**src/rtl/wfi_protocol_monitor.sv**
```systemverilog
// wfi_protocol_monitor
// Multi-hart WFI protocol checker for the emulation harness. Each hart runs a
// small IDLE/ARMED/ASLEEP tracker that compares retired WFI instructions
// against the core's wfi status. Violations are reported on registered ports
// (err_valid pulse, err_code, err_hart, sticky flags), never by stopping time.
// Optional feature: define WFI_PROTOCOL_MONITOR_FATAL_EN to make every error
// pulse print a message and call $fatal in simulation.
module wfi_protocol_monitor #(
    parameter int          NUM_HARTS  = 4,
    parameter int          SKIP_CNT   = 100,
    parameter int          WAKE_CNT   = 64,
    parameter int          CNT_W      = 16,
    parameter logic [31:0] WFI_OPCODE = 32'h10500073,
    localparam int         HART_W     = (NUM_HARTS > 1) ? $clog2(NUM_HARTS) : 1
) (
    input  logic                       clock,
    input  logic                       reset_n,
    input  logic [NUM_HARTS-1:0]       wfi,
    input  logic [NUM_HARTS-1:0]       retire_valid,
    input  logic [32*NUM_HARTS-1:0]    retire_inst,
    input  logic [NUM_HARTS-1:0]       int_pending,
    input  logic [NUM_HARTS-1:0]       waive,
    input  logic                       err_clear,
    output logic                       err_valid,
    output logic [1:0]                 err_code,
    output logic [HART_W-1:0]          err_hart,
    output logic                       err_multi,
    output logic [NUM_HARTS-1:0]       err_sticky,
    output logic [CNT_W*NUM_HARTS-1:0] wfi_entries
);

    localparam int CW = $clog2(SKIP_CNT + 1);
    localparam int WW = $clog2(WAKE_CNT + 1);
    localparam logic [CW-1:0] CNT_LAST  = CW'(SKIP_CNT - 1);
    localparam logic [WW-1:0] WCNT_LAST = WW'(WAKE_CNT - 1);

    localparam logic [1:0] ERR_SPURIOUS   = 2'd0;
    localparam logic [1:0] ERR_TIMEOUT    = 2'd1;
    localparam logic [1:0] ERR_PEND_ENTRY = 2'd2;
    localparam logic [1:0] ERR_NO_WAKE    = 2'd3;

    typedef enum logic [1:0] {
        IDLE   = 2'd0,
        ARMED  = 2'd1,
        ASLEEP = 2'd2
    } state_t;

    state_t               state_q   [NUM_HARTS];
    state_t               state_d   [NUM_HARTS];
    logic [CW-1:0]        cnt_q     [NUM_HARTS];
    logic [CW-1:0]        cnt_d     [NUM_HARTS];
    logic [WW-1:0]        wcnt_q    [NUM_HARTS];
    logic [WW-1:0]        wcnt_d    [NUM_HARTS];
    logic [CNT_W-1:0]     entries_q [NUM_HARTS];
    logic [CNT_W-1:0]     entries_d [NUM_HARTS];
    logic [1:0]           code_vec  [NUM_HARTS];
    logic [NUM_HARTS-1:0] woke_q;
    logic [NUM_HARTS-1:0] woke_d;
    logic [NUM_HARTS-1:0] wfi_q;
    logic [NUM_HARTS-1:0] err_vec;
    logic [NUM_HARTS-1:0] retire_wfi;
    logic [NUM_HARTS-1:0] retire_other;
    logic [1:0]           code_sel;
    logic [HART_W-1:0]    hart_sel;
    logic                 multi_now;

    // Classify each hart's retire strobe as a WFI or some other instruction
    always_comb begin
        for (int h = 0; h < NUM_HARTS; h++) begin
            retire_wfi[h]   = retire_valid[h] && (retire_inst[32*h +: 32] == WFI_OPCODE);
            retire_other[h] = retire_valid[h] && (retire_inst[32*h +: 32] != WFI_OPCODE);
        end
    end

    // Per-hart protocol tracker: next state, counters and violation detection
    always_comb begin
        for (int h = 0; h < NUM_HARTS; h++) begin
            state_d[h]   = state_q[h];
            cnt_d[h]     = cnt_q[h];
            wcnt_d[h]    = wcnt_q[h];
            woke_d[h]    = woke_q[h];
            entries_d[h] = entries_q[h];
            err_vec[h]   = 1'b0;
            code_vec[h]  = ERR_SPURIOUS;
            case (state_q[h])
                IDLE: begin
                    if (wfi[h] && !wfi_q[h]) begin
                        err_vec[h]  = 1'b1;
                        code_vec[h] = ERR_SPURIOUS;
                    end else if (retire_wfi[h]) begin
                        state_d[h] = ARMED;
                        cnt_d[h]   = '0;
                    end
                end
                ARMED: begin
                    if (wfi[h] && int_pending[h]) begin
                        err_vec[h]  = 1'b1;
                        code_vec[h] = ERR_PEND_ENTRY;
                        state_d[h]  = IDLE;
                    end else if (wfi[h]) begin
                        if (entries_q[h] != '1) begin
                            entries_d[h] = entries_q[h] + 1'b1;
                        end
                        state_d[h] = ASLEEP;
                        wcnt_d[h]  = '0;
                        woke_d[h]  = 1'b0;
                    end else if (int_pending[h] || waive[h]) begin
                        state_d[h] = IDLE;
                    end else if (retire_other[h]) begin
                        state_d[h] = IDLE;
                    end else if (retire_wfi[h]) begin
                        cnt_d[h] = '0;
                    end else if (cnt_q[h] == CNT_LAST) begin
                        err_vec[h]  = 1'b1;
                        code_vec[h] = ERR_TIMEOUT;
                        state_d[h]  = IDLE;
                    end else begin
                        cnt_d[h] = cnt_q[h] + 1'b1;
                    end
                end
                ASLEEP: begin
                    if (!wfi[h]) begin
                        state_d[h] = IDLE;
                        wcnt_d[h]  = '0;
                        woke_d[h]  = 1'b0;
                    end else if (int_pending[h]) begin
                        if (wcnt_q[h] != WCNT_LAST) begin
                            wcnt_d[h] = wcnt_q[h] + 1'b1;
                        end else if (!woke_q[h]) begin
                            err_vec[h]  = 1'b1;
                            code_vec[h] = ERR_NO_WAKE;
                            woke_d[h]   = 1'b1;
                        end
                    end else begin
                        wcnt_d[h] = '0;
                    end
                end
                default: begin
                    state_d[h] = IDLE;
                end
            endcase
        end
    end

    // Lowest-index erring hart owns the report; flag when more than one erred
    always_comb begin
        code_sel  = ERR_SPURIOUS;
        hart_sel  = '0;
        multi_now = |(err_vec & (err_vec - NUM_HARTS'(1)));
        for (int h = NUM_HARTS - 1; h >= 0; h--) begin
            if (err_vec[h]) begin
                code_sel = code_vec[h];
                hart_sel = HART_W'(h);
            end
        end
    end

    // Per-hart state registers; wfi_q resets high so a held wfi is not spurious
    always_ff @(posedge clock or negedge reset_n) begin
        if (!reset_n) begin
            for (int h = 0; h < NUM_HARTS; h++) begin
                state_q[h]   <= IDLE;
                cnt_q[h]     <= '0;
                wcnt_q[h]    <= '0;
                entries_q[h] <= '0;
            end
            woke_q <= '0;
            wfi_q  <= '1;
        end else begin
            for (int h = 0; h < NUM_HARTS; h++) begin
                state_q[h]   <= state_d[h];
                cnt_q[h]     <= cnt_d[h];
                wcnt_q[h]    <= wcnt_d[h];
                entries_q[h] <= entries_d[h];
            end
            woke_q <= woke_d;
            wfi_q  <= wfi;
        end
    end

    // Registered error reporting; a fresh error beats a simultaneous clear
    always_ff @(posedge clock or negedge reset_n) begin
        if (!reset_n) begin
            err_valid  <= 1'b0;
            err_code   <= '0;
            err_hart   <= '0;
            err_multi  <= 1'b0;
            err_sticky <= '0;
        end else begin
            err_valid  <= |err_vec;
            err_code   <= code_sel;
            err_hart   <= hart_sel;
            err_multi  <= (err_clear ? 1'b0 : err_multi) | multi_now;
            err_sticky <= (err_clear ? '0 : err_sticky) | err_vec;
        end
    end

    for (genvar g = 0; g < NUM_HARTS; g++) begin : g_entries
        assign wfi_entries[CNT_W*g +: CNT_W] = entries_q[g];
    end

`ifdef WFI_PROTOCOL_MONITOR_FATAL_EN
`ifndef SYNTHESIS
    // Simulation-only: stop the run on the first reported violation
    always @(posedge clock) begin
        if (err_valid) begin
            $display("WFI error code=%0d hart=%0d", err_code, err_hart);
            $fatal(1, "WFI protocol violation");
        end
    end
`endif
`endif

endmodule

```
**config.mk**
```make
export PLATFORM = asap7
export DESIGN_NAME = wfi_protocol_monitor
export DESIGN_NICKNAME = d
export VERILOG_FILES = /design/src/rtl/wfi_protocol_monitor.sv
export SDC_FILE = /design/constraint.sdc
export NUM_CORES = 1
export LEC_CHECK = 0
export BUFFER_PORTS_ARGS = -buffer_cell BUFx2_ASAP7_75t_R
export CAP_MARGIN = 10
export CORE_AREA = 1.2 1.2 23.2 23.4
export CORNER = BC
export DETAILED_ROUTE_END_ITERATION = 16
export DIE_AREA = 0 0 24.4 24.6
export PLACE_DENSITY = 0.49
export SYNTH_ARGS = -nofsm -noshare
export SYNTH_HDL_FRONTEND = slang
export SYNTH_SLANG_ARGS = --single-unit
```
**constraint.sdc**
```tcl
# times in ps, capacitances in fF
create_clock -name clock -period 279 [get_ports clock]
set_input_delay 13.95 -clock clock [delete_from_list [all_inputs] [get_ports clock]]
set_output_delay 13.95 -clock clock [all_outputs]
set_load 1 [all_outputs]
```
-- Word level (Yosys, flattened, before mapping)
Cells that the tools add are included.
- flip-flop bits (word level): 146
- logic and storage cells: 414
- output and inout bits: 74
- input port bits: 147
- add/sub/neg operators: 13
- muxes and demuxes: 226
- reduce and logical (&&, ||, !) cells: 58
- equal/unequal tests: 84
- bitwise gates (word level): 7
- operators by type and width (kind ; count):
    two-way mux 7 bit ; 52
    == test 32 x 29 -> 1 bit (second input constant) ; 4
    two-way mux 2 bit ; 64
    inequality test 32 x 29 -> 1 bit (second input constant) ; 4
    one-hot mux 7 bit (2 select lines) ; 8
    two-way mux 1 bit ; 85
    adder 16 x 1 -> 16 bit (second input constant) ; 4
    inequality test 16 bit (second input constant) ; 4
    inequality test 2 bit (second input constant) ; 32
    adder 7 x 1 -> 7 bit (second input constant) ; 8
    inequality test 6 bit (second input constant) ; 8
    AND reduction 5 bit ; 8
    inequality test 3 bit (second input constant) ; 12
    AND reduction 4 bit ; 8
    AND reduction 8 bit ; 4
    == test 7 bit (second input constant) ; 4
    inequality test 7 x 6 -> 1 bit (second input constant) ; 4
    one-hot mux 2 bit (3 select lines) ; 4
    logical AND 1 bit ; 16
    inequality test 4 bit (second input constant) ; 4
    one-hot mux 2 bit (2 select lines) ; 4
    nonzero test 2 bit ; 8
    one-hot mux 1 bit (3 select lines) ; 4
    == test 2 x 1 -> 1 bit (second input constant) ; 4
    12 further kinds ; 31

-- Logic depth before layout (Yosys ltp)
Gate-level depths: netlist (run 1).
- word-level depth: 12
- mapped depth: 9
- mapped depth without buffers: 7

-- Least setup slack after synthesis (run 1)
OpenSTA, ideal clock, no wires.
- kind: register to register
- start point: register entries_q, in the netlist wfi_entries[23]
- end point: register entries_q, in the netlist wfi_entries[24]
- path buffers: 1
- path slack: 33.5 ps
- cell stages (with the launch flop): 9
- required time: 264.3 ps
- library setup time: 14.7 ps
- data arrival time: 230.8 ps
- period minus slack after synthesis: 245.5 ps
- path through: DFFASRHQNx1 OR5x1 OR5x1 NOR2x1 AO21x1 OR3x1 BUFx2 OR3x1 XNOR2x2
- longest elaborated chain between the ends: 2
- elaborated cells on any way between the ends: 3
- classes of those cells: add/sub (1); eq/ne (1); reduce/logical (1)
- ends and longest elaborated chain (element ; RTL line ; RTL):
    from (decl) ; 54 ; logic [CNT_W-1:0] entries_q [NUM_HARTS];
    from (signal, indexed assignment) ; 174 ; entries_q[h] <= entries_d[h];
    branches (longest 2 deep; another with adder 16 x 1 -> 16 bit) ; n/a ;
Parallel ways; which one is timed is not known.
A chain may end at the register's enable or synchronous reset.

-- Worst setup path in the final report (run 1)
- start point: register entries_q, in the netlist wfi_entries[17]
- end point: register entries_q, in the netlist wfi_entries[24]
Same word-level chain as after synthesis.

==> insert_results.sql, run 1 <==
INSERT INTO impl_metrics (metric_group, metric, value, unit) VALUES
('placement', 'gp_congestion', '0.5384', ''),
('floorplanning', 'initial_core_util', '24.81', '%'),
('pwr', 'power_per_cell_area', '14360', 'mW/mm^2'),
('clock_network', 'cts-root-to-sink-buffers', '2', ''),
('cells_and_area', 'layout.cell_area.non_filler', '156.5', 'um^2'),
('placement', 'dpl-instance-area', '146.2', 'um^2'),
('clock_network', 'numCtsBuffers', '17', ''),
('flow_run', 'timing.max_cap.violations', '0', ''),
('timing', 'rsz0062_at_grt', 'no', ''),
('route', 'via_count', '9245', ''),
('synthesis', 'netlist_instances', '854', ''),
('route', 'detailedRoute.firstPassIterationCount', '4', ''),
('synthesis', 'yosys_warnings', '1', ''),
('global_route', 'number_of_global_route_vias_before_repair', '8759', ''),
('worst_setup_path', 'largest_fanout_on_the_critical_path', '7', ''),
('placement', 'placement.io_buffers', '220', ''),
('timing', 'number_of_hold_slack_violations_in_the_final_timing_report', '0', ''),
('worst_hold_path', 'hold_path_startpoint', 'retire_valid[0]', ''),
('route', 'route.detailed.vias_per_inst', '6.358', ''),
('placement', 'dpl.hpwl', '2167', 'um'),
('timing', 'clock_skew', '7.835', 'ps'),
('synthesis', 'synth.largest_area_cell', 'DFFASRHQNx1_ASAP7_75t_R', ''),
('timing', 'min_period', '255.8', 'ps'),
('route', 'remaining_drc_errors', '0', ''),
('clock_network', 'cts.clk_slew.worst_paths', '10', 'ps'),
('synthesis', 'synth-seq-cells', '146', ''),
('cells_and_area', 'mostFrequentLayoutCell', 'BUFx2_ASAP7_75t_R', ''),
('global_route', 'grt.total_usage', '5.789', '%'),
('worst_setup_path', 'critical_path_startpoint_category', 'register', ''),
('cells_and_area', 'antenna_cells', '0', ''),
('floorplanning', 'std_cell_rows', '81', ''),
('cells_and_area', 'mostFrequentLayoutCells', 'BUFx2_ASAP7_75t_R (263), INVx1_ASAP7_75t_R (159), DFFASRHQNx1_ASAP7_75t_R (146), TIEHIx1_ASAP7_75t_R (146), OR3x1_ASAP7_75t_R (68)', ''),
('timing', 'timing.fmax', '3909', 'MHz'),
('clock_network', 'cts_setup_buffers', '0', ''),
('worst_setup_path', 'worst-endpoint-required', '323', 'ps'),
('floorplanning', 'die_h', '24.60', 'um'),
('placement', 'numPlacedInstances', '1381', ''),
('floorplanning', 'placeableCoreArea', '479.5', 'um^2'),
('timing', 'final-max-slew-violation-count', '0', ''),
('route', 'avgRoutedWirePerCell', '1.941', 'um'),
('floorplanning', 'die_area', '600.2', 'um^2'),
('cells_and_area', 'net_count_of_the_finished_layout', '1427', ''),
('route', 'violation_count_after_the_first_detailed_route_iteration', '175', ''),
('floorplanning', 'die-width', '24.40', 'um'),
('synthesis', 'synth.area.top_cells', 'DFFASRHQNx1_ASAP7_75t_R (47%), INVx1_ASAP7_75t_R (5.8%), OR3x1_ASAP7_75t_R (5.0%)', ''),
('pwr', 'p_leak', '80.65', 'nW'),
('timing', 'report.final.setup_viol', '0', ''),
('outcome', 'outcome', 'complete, no violations', ''),
('synthesis', 'async_flop_share', '100.0', '%'),
('clock_network', 'cts_htree_levels', '4', ''),
('global_route', 'grt_max_degree', '46', ''),
('synthesis', 'synth.lib_cells_used.distinct', '35', ''),
('clock_network', 'clock_tree.root_cell', 'BUFx8_ASAP7_75t_R', ''),
('worst_setup_path', 'worstReg2RegStart', 'wfi_entries[17]$_DFFE_PN0P_', ''),
('floorplanning', 'num_io_pins', '221', ''),
('cells_and_area', 'final.fill_count', '2399', ''),
('timing', 'tightestPinTransition', '159.8', 'ps'),
('worst_setup_path', 'critical_path_capture_point_type', 'register', ''),
('synthesis', 'post_synth_instance_area', '119.0', 'um^2'),
('worst_setup_path', 'worstSetupPathType', 'register to register', ''),
('clock_network', 'cts_tree', 'done', ''),
('route', 'routed_wl', '2822', 'um'),
('global_route', 'global_route_wire_length_before_repair', '4417', 'um'),
('pwr', 'worst_ir_drop_vdd', '0.008979', 'V'),
('synthesis', 'syn-mean-instance-area', '0.1393', 'um^2'),
('worst_hold_path', 'min-delay-path-class', 'input pin to register', ''),
('worst_setup_path', 'cp.arrival', '300', 'ps'),
('global_route', 'grt_remaining_overflow', '0', ''),
('pwr', 'post-layout-total-power', '2.248', 'mW'),
('timing', 'final.period_utilization', '91.70', '%'),
('timing', 'worst_slew_margin_rel', '50.05', '%');
per-stage QoR:
stage                     util (%)  setup WS, ps
after global routing         32.65         15.68
after floorplan                  -         33.48
after detailed placement     30.50         27.25
after CTS                    32.65         23.35
after global placement       30.50         29.47
final                        32.65         23.17
worst max-delay path: stages (launching register included):
cell	delay [ps]
DFFASRHQNx1_ASAP7_75t_R	52
OR5x1_ASAP7_75t_R	42
OR5x1_ASAP7_75t_R	39
NOR2x1_ASAP7_75t_R	9
AO21x1_ASAP7_75t_R	22
OR3x1_ASAP7_75t_R	32
OR3x1_ASAP7_75t_R	21
XNOR2x2_ASAP7_75t_R	22
layer usage:
metal,global-route usage (%),up-vias,wire length (um)
M6,0,0,0
M5,2.192,0,119
M1,-,3612,-
M3,10.14,440,1226
M4,3.192,119,281
M2,13.27,5074,1195
M7,0,-,0
synth_stat cells (5+ instances only):
cell                       n
AND2x2_ASAP7_75t_R        35
OR4x1_ASAP7_75t_R         51
AND3x1_ASAP7_75t_R        23
AND4x1_ASAP7_75t_R        18
OR3x1_ASAP7_75t_R         68
OA21x2_ASAP7_75t_R        33
DFFASRHQNx1_ASAP7_75t_R  146
INVx1_ASAP7_75t_R        159
AO21x1_ASAP7_75t_R        46
OR2x2_ASAP7_75t_R         22
XNOR2x2_ASAP7_75t_R       37
AO32x1_ASAP7_75t_R         6
OR5x1_ASAP7_75t_R         22
OAI21x1_ASAP7_75t_R       45
NOR2x1_ASAP7_75t_R        44
BUFx2_ASAP7_75t_R         14
OA211x2_ASAP7_75t_R        5
NAND2x1_ASAP7_75t_R       28
AOI21x1_ASAP7_75t_R       19
report_power, final:
group | total, mW | switching (mW) | internal [mW]
Sequential | 0.754 | 0.0861 | 0.668
Combinational | 0.431 | 0.200 | 0.231
Clock | 1.06 | 0.367 | 0.696
Total | 2.25 | 0.653 | 1.59
path summary, 6_finish.rpt:
check	to	slack (ps)	cells past startpoint
min	cnt_q[21]$_DFFE_PN0P_	2	5
max	wfi_entries[24]$_DFFE_PN0P_	23	7
max in group asynchronous	wcnt_q[21]$_DFFE_PN0P_	201	5
min reg2reg	wcnt_q[20]$_DFFE_PN0P_	39	1
max reg2reg	wfi_entries[24]$_DFFE_PN0P_	23	7
min in group asynchronous	wcnt_q[25]$_DFFE_PN0P_	11	5
cell families (layout without fill, tap and decap cells):
logic type | Yosys count | after routing | share of synthesized area (%)
other cells | 1 | 146 | 0.03676
flops | 146 | 146 | 46.52
compound gates | 169 | 169 | 15.59
buf+inv | 177 | 470 | 7.047
xor+xnor | 40 | 40 | 5.417
simple gates | 321 | 321 | 25.39
area by class of cell:
| class | instances | area, um^2 | area share, % |
|---|---|---|---|
| Clock buffer | 25 | 6.736 | 4.303 |
| Inverter | 161 | 7.071 | 4.518 |
| Clock inverter | 6 | 0.4957 | 0.3167 |
| Sequential cell | 146 | 55.35 | 35.36 |
| Tie cell | 146 | 6.386 | 4.080 |
| Timing Repair Buffer | 278 | 20.57 | 13.14 |
| Multi-Input combinational cell | 530 | 55.20 | 35.26 |
| Tap cell | 162 | 4.724 | 3.018 |
what timing repair did:
item                                   4_1_cts  5_1_grt
endpoints found under the hold margin       87        0
hold buffers                                42        0
resized for setup                            0        0
registers in the layout, summed over array words and instances, names as in the netlist:
| signal | cells |
|---|---|
| wfi_entries | 64 |
| cnt_q | 28 |
| wcnt_q | 28 |
| state_q | 8 |
| err_sticky | 4 |
| wfi_q | 4 |
| woke_q | 4 |
| err_code | 2 |
| err_hart | 2 |
| err_multi | 1 |
| err_valid | 1 |
(Power assumes the default switching activity.)
==> inputs of run 2 (changes only) <==
--- a/config.mk
+++ b/config.mk
@@ -10,4 +10,5 @@
 export CORE_AREA = 1.2 1.2 23.2 23.4
 export CORNER = BC
+export CTS_BUF_LIST = BUFx4_ASAP7_75t_R BUFx8_ASAP7_75t_R
 export DETAILED_ROUTE_END_ITERATION = 16
 export DIE_AREA = 0 0 24.4 24.6
==> constraint.sdc (replaced) <==
# times in ps, capacitances in fF
create_clock -name clock -period 279 [get_ports clock]
set_input_delay 69.75 -clock clock [delete_from_list [all_inputs] [get_ports clock]]
set_output_delay 69.75 -clock clock [all_outputs]
set_load 1 [all_outputs]
==> insert_results.sql, run 2 (synthesized netlist as in run 1, its figures left out) <==
INSERT INTO impl_metrics (metric_group, metric, value, unit) VALUES
('pwr', 'switching_share', '32.08', '%'),
('global_route', 'grt.total_usage', '5.756', '%'),
('cells_and_area', 'final_cell_count_no_fill', '1430', ''),
('timing', 'number_of_hold_slack_violations_in_the_final_timing_report', '0', ''),
('route', 'routed_wl', '2776', 'um'),
('placement', 'dpl.hpwl', '2197', 'um'),
('pwr', 'power_per_cell_area', '12110', 'mW/mm^2'),
('cells_and_area', 'mostFrequentLayoutCells', 'BUFx2_ASAP7_75t_R (219), INVx1_ASAP7_75t_R (159), DFFASRHQNx1_ASAP7_75t_R (146), TIEHIx1_ASAP7_75t_R (146), OR3x1_ASAP7_75t_R (68)', ''),
('route', 'detailedRoute.firstPassIterationCount', '4', ''),
('global_route', 'global_route_wire_length_before_repair', '4405', 'um'),
('worst_setup_path', 'cp.arrival', '288', 'ps'),
('cells_and_area', 'net_count_of_the_finished_layout', '1402', ''),
('timing', 'timing.fmax', '3999', 'MHz'),
('timing', 'min_period', '250.0', 'ps'),
('timing', 'clock_skew', '6.217', 'ps'),
('pwr', 'switching_power', '0.5935', 'mW'),
('worst_hold_path', 'min-delay-path-class', 'input pin to register', ''),
('cells_and_area', 'antenna_cells', '0', ''),
('timing', 'rsz0062_at_grt', 'no', ''),
('clock_network', 'clock_tree.root_cell', 'BUFx8_ASAP7_75t_R', ''),
('global_route', 'grt_max_degree', '45', ''),
('pwr', 'fraction_of_power_consumed_by_combinational_cells', '22.5', '%'),
('clock_network', 'insertion_delay', '52', 'ps'),
('placement', 'numPlacedInstances', '1398', ''),
('worst_setup_path', 'worstSetupPathType', 'register to register', ''),
('global_route', 'number_of_global_route_vias_before_repair', '8698', ''),
('timing', 'worst_hold_check_slack', '25.30', 'ps'),
('clock_network', 'cts.clk_slew.worst_paths', '12', 'ps'),
('cells_and_area', 'largest_reg_flops', '64', ''),
('pwr', 'clock_power_share', '36.6', '%'),
('clock_network', 'cts_hold_buffers', '0', ''),
('timing', 'worst_slew_margin_rel', '62.45', '%'),
('worst_setup_path', 'critical_path_startpoint_category', 'register', ''),
('pwr', 'p_leak', '78.01', 'nW'),
('cells_and_area', 'mostFrequentLayoutCell', 'BUFx2_ASAP7_75t_R', ''),
('worst_setup_path', 'critical_path_capture_point_type', 'register', ''),
('worst_setup_path', 'worst-endpoint-required', '317', 'ps'),
('clock_network', 'cts_tree', 'done', ''),
('flow_run', 'timing.max_cap.violations', '0', ''),
('floorplanning', 'std_cell_rows', '81', ''),
('cells_and_area', 'syn2layout_area_growth', '28.38', '%'),
('clock_network', 'cts-root-to-sink-buffers', '2', ''),
('timing', 'final-max-slew-violation-count', '0', ''),
('outcome', 'outcome', 'complete, no violations', ''),
('route', 'avgRoutedWirePerCell', '1.941', 'um'),
('clock_network', 'cts_resized', '0', ''),
('clock_network', 'cts_htree_levels', '4', ''),
('pwr', 'p_int', '1.256', 'mW'),
('timing', 'report.final.setup_viol', '0', ''),
('global_route', 'grt_remaining_overflow', '0', ''),
('timing', 'final.period_utilization', '89.62', '%'),
('route', 'route.detailed.vias_per_inst', '6.339', ''),
('cells_and_area', 'drive_above_1_share', '33.44', '%'),
('worst_setup_path', 'largest_fanout_on_the_critical_path', '7', ''),
('clock_network', 'cts.sinks', '146', ''),
('floorplanning', 'placeableCoreArea', '479.5', 'um^2'),
('clock_network', 'numCtsBuffers', '17', ''),
('route', 'via_count', '9065', ''),
('route', 'violation_count_after_the_first_detailed_route_iteration', '127', ''),
('timing', 'tightestPinTransition', '120.1', 'ps'),
('floorplanning', 'initial_core_util', '24.81', '%'),
('pwr', 'worst_ir_drop_vdd', '0.006700', 'V'),
('route', 'remaining_drc_errors', '0', ''),
('floorplanning', 'num_io_pins', '221', ''),
('placement', 'placement.io_buffers', '220', ''),
('route', 'drt.antenna.violating_nets', '0', ''),
('floorplanning', 'die_h', '24.60', 'um'),
('pwr', 'p_seq_share', '40.9', '%'),
('clock_network', 'cts_setup_buffers', '0', ''),
('cells_and_area', 'finalCoreUtilization', '31.86', '%'),
('floorplanning', 'die_area', '600.2', 'um^2'),
('floorplanning', 'die-width', '24.40', 'um'),
('placement', 'gp_congestion', '0.5257', '');
## run 2: cell types whose count changed in the layout (fill, tap and decap cells not counted), moves of 2 or more
cell,change
BUFx16f_ASAP7_75t_R,-16
INVx4_ASAP7_75t_R,+2
BUFx2_ASAP7_75t_R,-44
BUFx4_ASAP7_75t_R,+5
BUFx12_ASAP7_75t_R,-4
BUFx3_ASAP7_75t_R,+13
BUFx8_ASAP7_75t_R,+16
BUFx6f_ASAP7_75t_R,+3
## run 2: metrics by stage
step / TNS [ps] / instance area, um^2 / power [mW] / setup WS, ps
after global placement: -48.13 / 148.2 / 1.189 / -11.82
after detailed placement: -67.47 / 148.2 / 1.190 / -14.52
after global routing: 0 / 152.7 / 1.932 / 20.21
final: 0 / 152.7 / 1.850 / 28.96
after floorplan: 0 / 125.3 / 1.020 / 6.219
after CTS: 0 / 152.7 / 1.879 / 29.25
## run 2: power groups by stage
| stage | clock network (mW) | logic (mW) | registers [mW] |
|---|---|---|---|
| 2_1_floorplan | 0 | 0.263 | 0.757 |
| 3_3_place_gp | 0 | 0.419 | 0.769 |
| 3_5_place_dp | 0 | 0.423 | 0.768 |
| 4_1_cts | 0.700 | 0.422 | 0.757 |
| 5_1_grt | 0.725 | 0.444 | 0.763 |
| 6_report | 0.677 | 0.417 | 0.756 |
## run 2: area by class of cell
cell class                 instances  area (um^2)
tap                              162        4.724
fill                            2306        326.7
clock buffer                      24        3.835
timing repair buffer             253        19.52
tie                              146        6.386
multi-input combinational        530        55.20
inverter                         161        7.071
clock inverter                     8       0.6561
sequential                       146        55.35
## run 2: layer usage
| layer | part of all wire [%] | wire length (um) | GRT usage [%] |
|---|---|---|---|
| M2 | 42 | 1177 | 13.24 |
| M3 | 43 | 1190 | 9.818 |
| M4 | 10 | 284 | 3.379 |
| M5 | 4.5 | 124 | 2.258 |
| M6 | 0 | 0 | 0 |
| M7 | 0 | 0 | 0 |
## run 2: worst max-delay path, stage by stage, from the launching register on
cell and delay, ps:
DFFASRHQNx1_ASAP7_75t_R 54, OR5x1_ASAP7_75t_R 43, OR5x1_ASAP7_75t_R 38, NOR2x1_ASAP7_75t_R 9
AO21x1_ASAP7_75t_R 16, OR3x1_ASAP7_75t_R 30, NOR2x1_ASAP7_75t_R 19, XNOR2x2_ASAP7_75t_R 24
## run 2: path summary, 6_finish.rpt
kind,from,endpoint,slack (ps),cells after the start
max,wfi_entries[18]$_DFFE_PN0P_,wfi_entries[26]$_DFFE_PN0P_,29,7
max reg2reg,wfi_entries[18]$_DFFE_PN0P_,wfi_entries[26]$_DFFE_PN0P_,29,7
min in group asynchronous,reset_n,wfi_entries[45]$_DFFE_PN0P_,28,1
min reg2reg,wcnt_q[20]$_DFFE_PN0P_,wcnt_q[20]$_DFFE_PN0P_,38,1
min,wfi[3],wfi_q[3]$_DFF_PN1_,25,1
max in group asynchronous,reset_n,wfi_entries[62]$_DFFE_PN0P_,180,2
==> inputs of run 3 (changes only) <==
CORE_AREA = 1.2 1.2 24.3 22.2   (was 1.2 1.2 23.2 23.4)
DIE_AREA = 0 0 25.5 23.4   (was 0 0 24.4 24.6)
==> insert_results.sql, run 3 (synthesized netlist as in run 1, its figures left out) <==
INSERT INTO impl_metrics (metric_group, metric, value, unit) VALUES
('cells_and_area', 'antenna_cells', '0', ''),
('worst_hold_path', 'min-delay-path-class', 'input pin to register', ''),
('outcome', 'outcome', 'complete, no violations', ''),
('worst_setup_path', 'cp.arrival', '284', 'ps'),
('placement', 'dpl.hpwl', '2190', 'um'),
('clock_network', 'cts_hold_buffers', '0', ''),
('global_route', 'grt.total_usage', '5.650', '%'),
('worst_setup_path', 'critical_path_startpoint_category', 'register', ''),
('timing', 'number_of_hold_slack_violations_in_the_final_timing_report', '0', ''),
('pwr', 'clock_power_share', '37.0', '%'),
('clock_network', 'cts_resized', '0', ''),
('route', 'drt.antenna.violating_nets', '0', ''),
('floorplanning', 'std_cell_rows', '77', ''),
('placement', 'gp_congestion', '0.5424', ''),
('pwr', 'p_int', '1.280', 'mW'),
('worst_setup_path', 'cp_num_buf_inv', '0', ''),
('worst_setup_path', 'critical_path_capture_point_type', 'register', ''),
('worst_hold_path', 'min_path_cells', '1', ''),
('clock_network', 'cts.sinks', '146', ''),
('flow_run', 'timing.max_cap.violations', '0', ''),
('cells_and_area', 'syn2layout_area_growth', '28.08', '%'),
('global_route', 'global_route_wire_length_before_repair', '4299', 'um'),
('timing', 'min_period', '248.1', 'ps'),
('global_route', 'number_of_global_route_vias_before_repair', '8466', ''),
('worst_setup_path', 'worst_r2r_endpoint', 'wfi_entries[24]$_DFFE_PN0P_', ''),
('pwr', 'p_seq_share', '40.2', '%'),
('route', 'violation_count_after_the_first_detailed_route_iteration', '163', ''),
('clock_network', 'numCtsBuffers', '17', ''),
('pwr', 'worst_ir_drop_vdd', '0.002729', 'V'),
('timing', 'worst_hold_check_slack', '22.47', 'ps'),
('global_route', 'grt_max_degree', '36', ''),
('worst_setup_path', 'worstSetupPathType', 'register to register', ''),
('clock_network', 'cts_setup_buffers', '0', ''),
('floorplanning', 'die_h', '23.40', 'um'),
('pwr', 'switching_share', '31.51', '%'),
('route', 'route.detailed.vias_per_inst', '6.426', ''),
('worst_setup_path', 'cell_with_the_largest_stage_delay_on_the_worst_path', 'DFFASRHQNx1_ASAP7_75t_R', ''),
('floorplanning', 'die-width', '25.50', 'um'),
('clock_network', 'cts_htree_levels', '4', ''),
('cells_and_area', 'mostFrequentLayoutCell', 'BUFx2_ASAP7_75t_R', ''),
('placement', 'placement.io_buffers', '220', ''),
('clock_network', 'insertion_delay', '52', 'ps'),
('worst_setup_path', 'kind_of_cell_adding_the_most_delay_to_the_critical_path', 'simple AND/OR/NAND/NOR gates', ''),
('floorplanning', 'num_io_pins', '221', ''),
('worst_hold_path', 'hold_end', 'wfi_q[1]$_DFF_PN1_', ''),
('route', 'avgRoutedWirePerCell', '1.935', 'um'),
('floorplanning', 'initial_core_util', '24.82', '%'),
('timing', 'final.period_utilization', '88.92', '%'),
('timing', 'timing.fmax', '4031', 'MHz'),
('worst_setup_path', 'timing.reg2reg.setup_slack', '31', 'ps'),
('route', 'remaining_drc_errors', '0', ''),
('pwr', 'fraction_of_power_consumed_by_combinational_cells', '22.9', '%'),
('cells_and_area', 'multiInputGateArea', '55.20', 'um^2'),
('clock_network', 'cts.clk_slew.worst_paths', '12', 'ps'),
('cells_and_area', 'layout.area.seq', '55.35', 'um^2'),
('route', 'via_count', '9150', ''),
('timing', 'worst_slew_margin_rel', '66.80', '%'),
('cells_and_area', 'mostFrequentLayoutCells', 'BUFx2_ASAP7_75t_R (219), INVx1_ASAP7_75t_R (159), DFFASRHQNx1_ASAP7_75t_R (146), TIEHIx1_ASAP7_75t_R (146), OR3x1_ASAP7_75t_R (68)', ''),
('placement', 'numPlacedInstances', '1392', ''),
('clock_network', 'cts-root-to-sink-buffers', '2', ''),
('clock_network', 'cts_tree', 'done', ''),
('floorplanning', 'die_area', '596.7', 'um^2'),
('timing', 'rsz0062_at_grt', 'no', ''),
('worst_setup_path', 'crit_path_cells', 'OR5x1 -> OR5x1 -> NOR2x1 -> AO21x1 -> OR3x1 -> OR3x1 -> XNOR2x2', ''),
('worst_setup_path', 'largest_fanout_on_the_critical_path', '7', ''),
('cells_and_area', 'final_cell_count_no_fill', '1424', ''),
('cells_and_area', 'drive_above_1_share', '33.54', '%'),
('cells_and_area', 'net_count_of_the_finished_layout', '1404', ''),
('worst_setup_path', 'worstReg2RegStart', 'wfi_entries[26]$_DFFE_PN0P_', ''),
('cells_and_area', 'largest_reg_flops', '64', ''),
('pwr', 'switching_power', '0.5889', 'mW'),
('worst_setup_path', 'slowest_delay', '48', 'ps'),
('timing', 'tightestPinTransition', '106.2', 'ps'),
('timing', 'final-max-slew-violation-count', '0', ''),
('global_route', 'grt_remaining_overflow', '0', ''),
('route', 'detailedRoute.firstPassIterationCount', '4', ''),
('worst_hold_path', 'hold_path_startpoint', 'wfi[1]', ''),
('worst_setup_path', 'r2r_cells', '7', ''),
('floorplanning', 'placeableCoreArea', '479.4', 'um^2'),
('timing', 'clock_skew', '5.213', 'ps'),
('pwr', 'p_leak', '77.64', 'nW'),
('clock_network', 'clock_tree.root_cell', 'BUFx8_ASAP7_75t_R', ''),
('pwr', 'power_per_cell_area', '12260', 'mW/mm^2'),
('cells_and_area', 'final.fill_count', '2365', ''),
('route', 'routed_wl', '2756', 'um'),
('worst_setup_path', 'worst-endpoint-required', '315', 'ps'),
('timing', 'report.final.setup_viol', '0', '');
run 3: cell count changes in the layout (fill, tap and decap cells not counted):
cell,delta
BUFx24_ASAP7_75t_R,-1
BUFx3_ASAP7_75t_R,+5
BUFx4_ASAP7_75t_R,-5
BUFx6f_ASAP7_75t_R,-2
BUFx8_ASAP7_75t_R,+4
INVx2_ASAP7_75t_R,+3
INVx3_ASAP7_75t_R,+1
INVx4_ASAP7_75t_R,-2
INVx5_ASAP7_75t_R,-1
run 3: per-layer routing:
layer	GRT usage, %	up-vias	wire [um]
M5	2.335	0	127
M2	13.35	5005	1188
M4	2.995	122	284
M3	9.503	456	1155
M7	0	-	0
M6	0	0	0
M1	-	3567	-
run 3: area by class of cell:
| cell class | count | share of cell area [%] |
|---|---|---|
| clock buffers | 23 | 2.641 |
| well taps | 154 | 2.947 |
| tie cells | 146 | 4.191 |
| multi-input cells | 530 | 36.23 |
| flip-flops and latches | 146 | 36.32 |
| repair buffers | 255 | 12.62 |
| inverters | 161 | 4.641 |
| clock inverters | 9 | 0.4114 |
run 3: through the flow:
step                      total power [mW]  TNS [ps]  util, %  setup slack [ps]  cell area (um^2)
after floorplan                      1.020         0        -             6.219             125.3
after global placement               1.194    -69.09    30.82            -9.843             147.7
after detailed placement             1.195    -99.35    30.82            -11.37             147.7
after CTS                            1.898         0    31.79             29.98             152.4
after global routing                 1.953         0    31.79             24.08             152.4
final                                1.869         0    31.79             30.92             152.4
run 3: worst max path at each step:
stage | from | to | cells past startpoint | slack, ps
global route | wfi_entries[26]$_DFFE_PN0P_ | wfi_entries[24]$_DFFE_PN0P_ | 7 | 24
global placement | retire_inst[26] | cnt_q[23]$_DFFE_PN0P_ | 9 | -10
finish | wfi_entries[26]$_DFFE_PN0P_ | wfi_entries[24]$_DFFE_PN0P_ | 7 | 31
detailed placement | retire_inst[26] | cnt_q[23]$_DFFE_PN0P_ | 9 | -11
floorplan | retire_inst[26] | cnt_q[24]$_DFFE_PN0P_ | 8 | 6
CTS | wfi_entries[24]$_DFFE_PN0P_ | wfi_entries[28]$_DFFE_PN0P_ | 7 | 30
run 3: power groups by stage:
| stage | clock [mW] | combinational (mW) | sequential (mW) |
|---|---|---|---|
| 2_1_floorplan | 0 | 0.263 | 0.757 |
| 3_3_place_gp | 0 | 0.431 | 0.763 |
| 3_5_place_dp | 0 | 0.433 | 0.762 |
| 4_1_cts | 0.714 | 0.434 | 0.751 |
| 5_1_grt | 0.742 | 0.454 | 0.757 |
| 6_report | 0.691 | 0.428 | 0.750 |
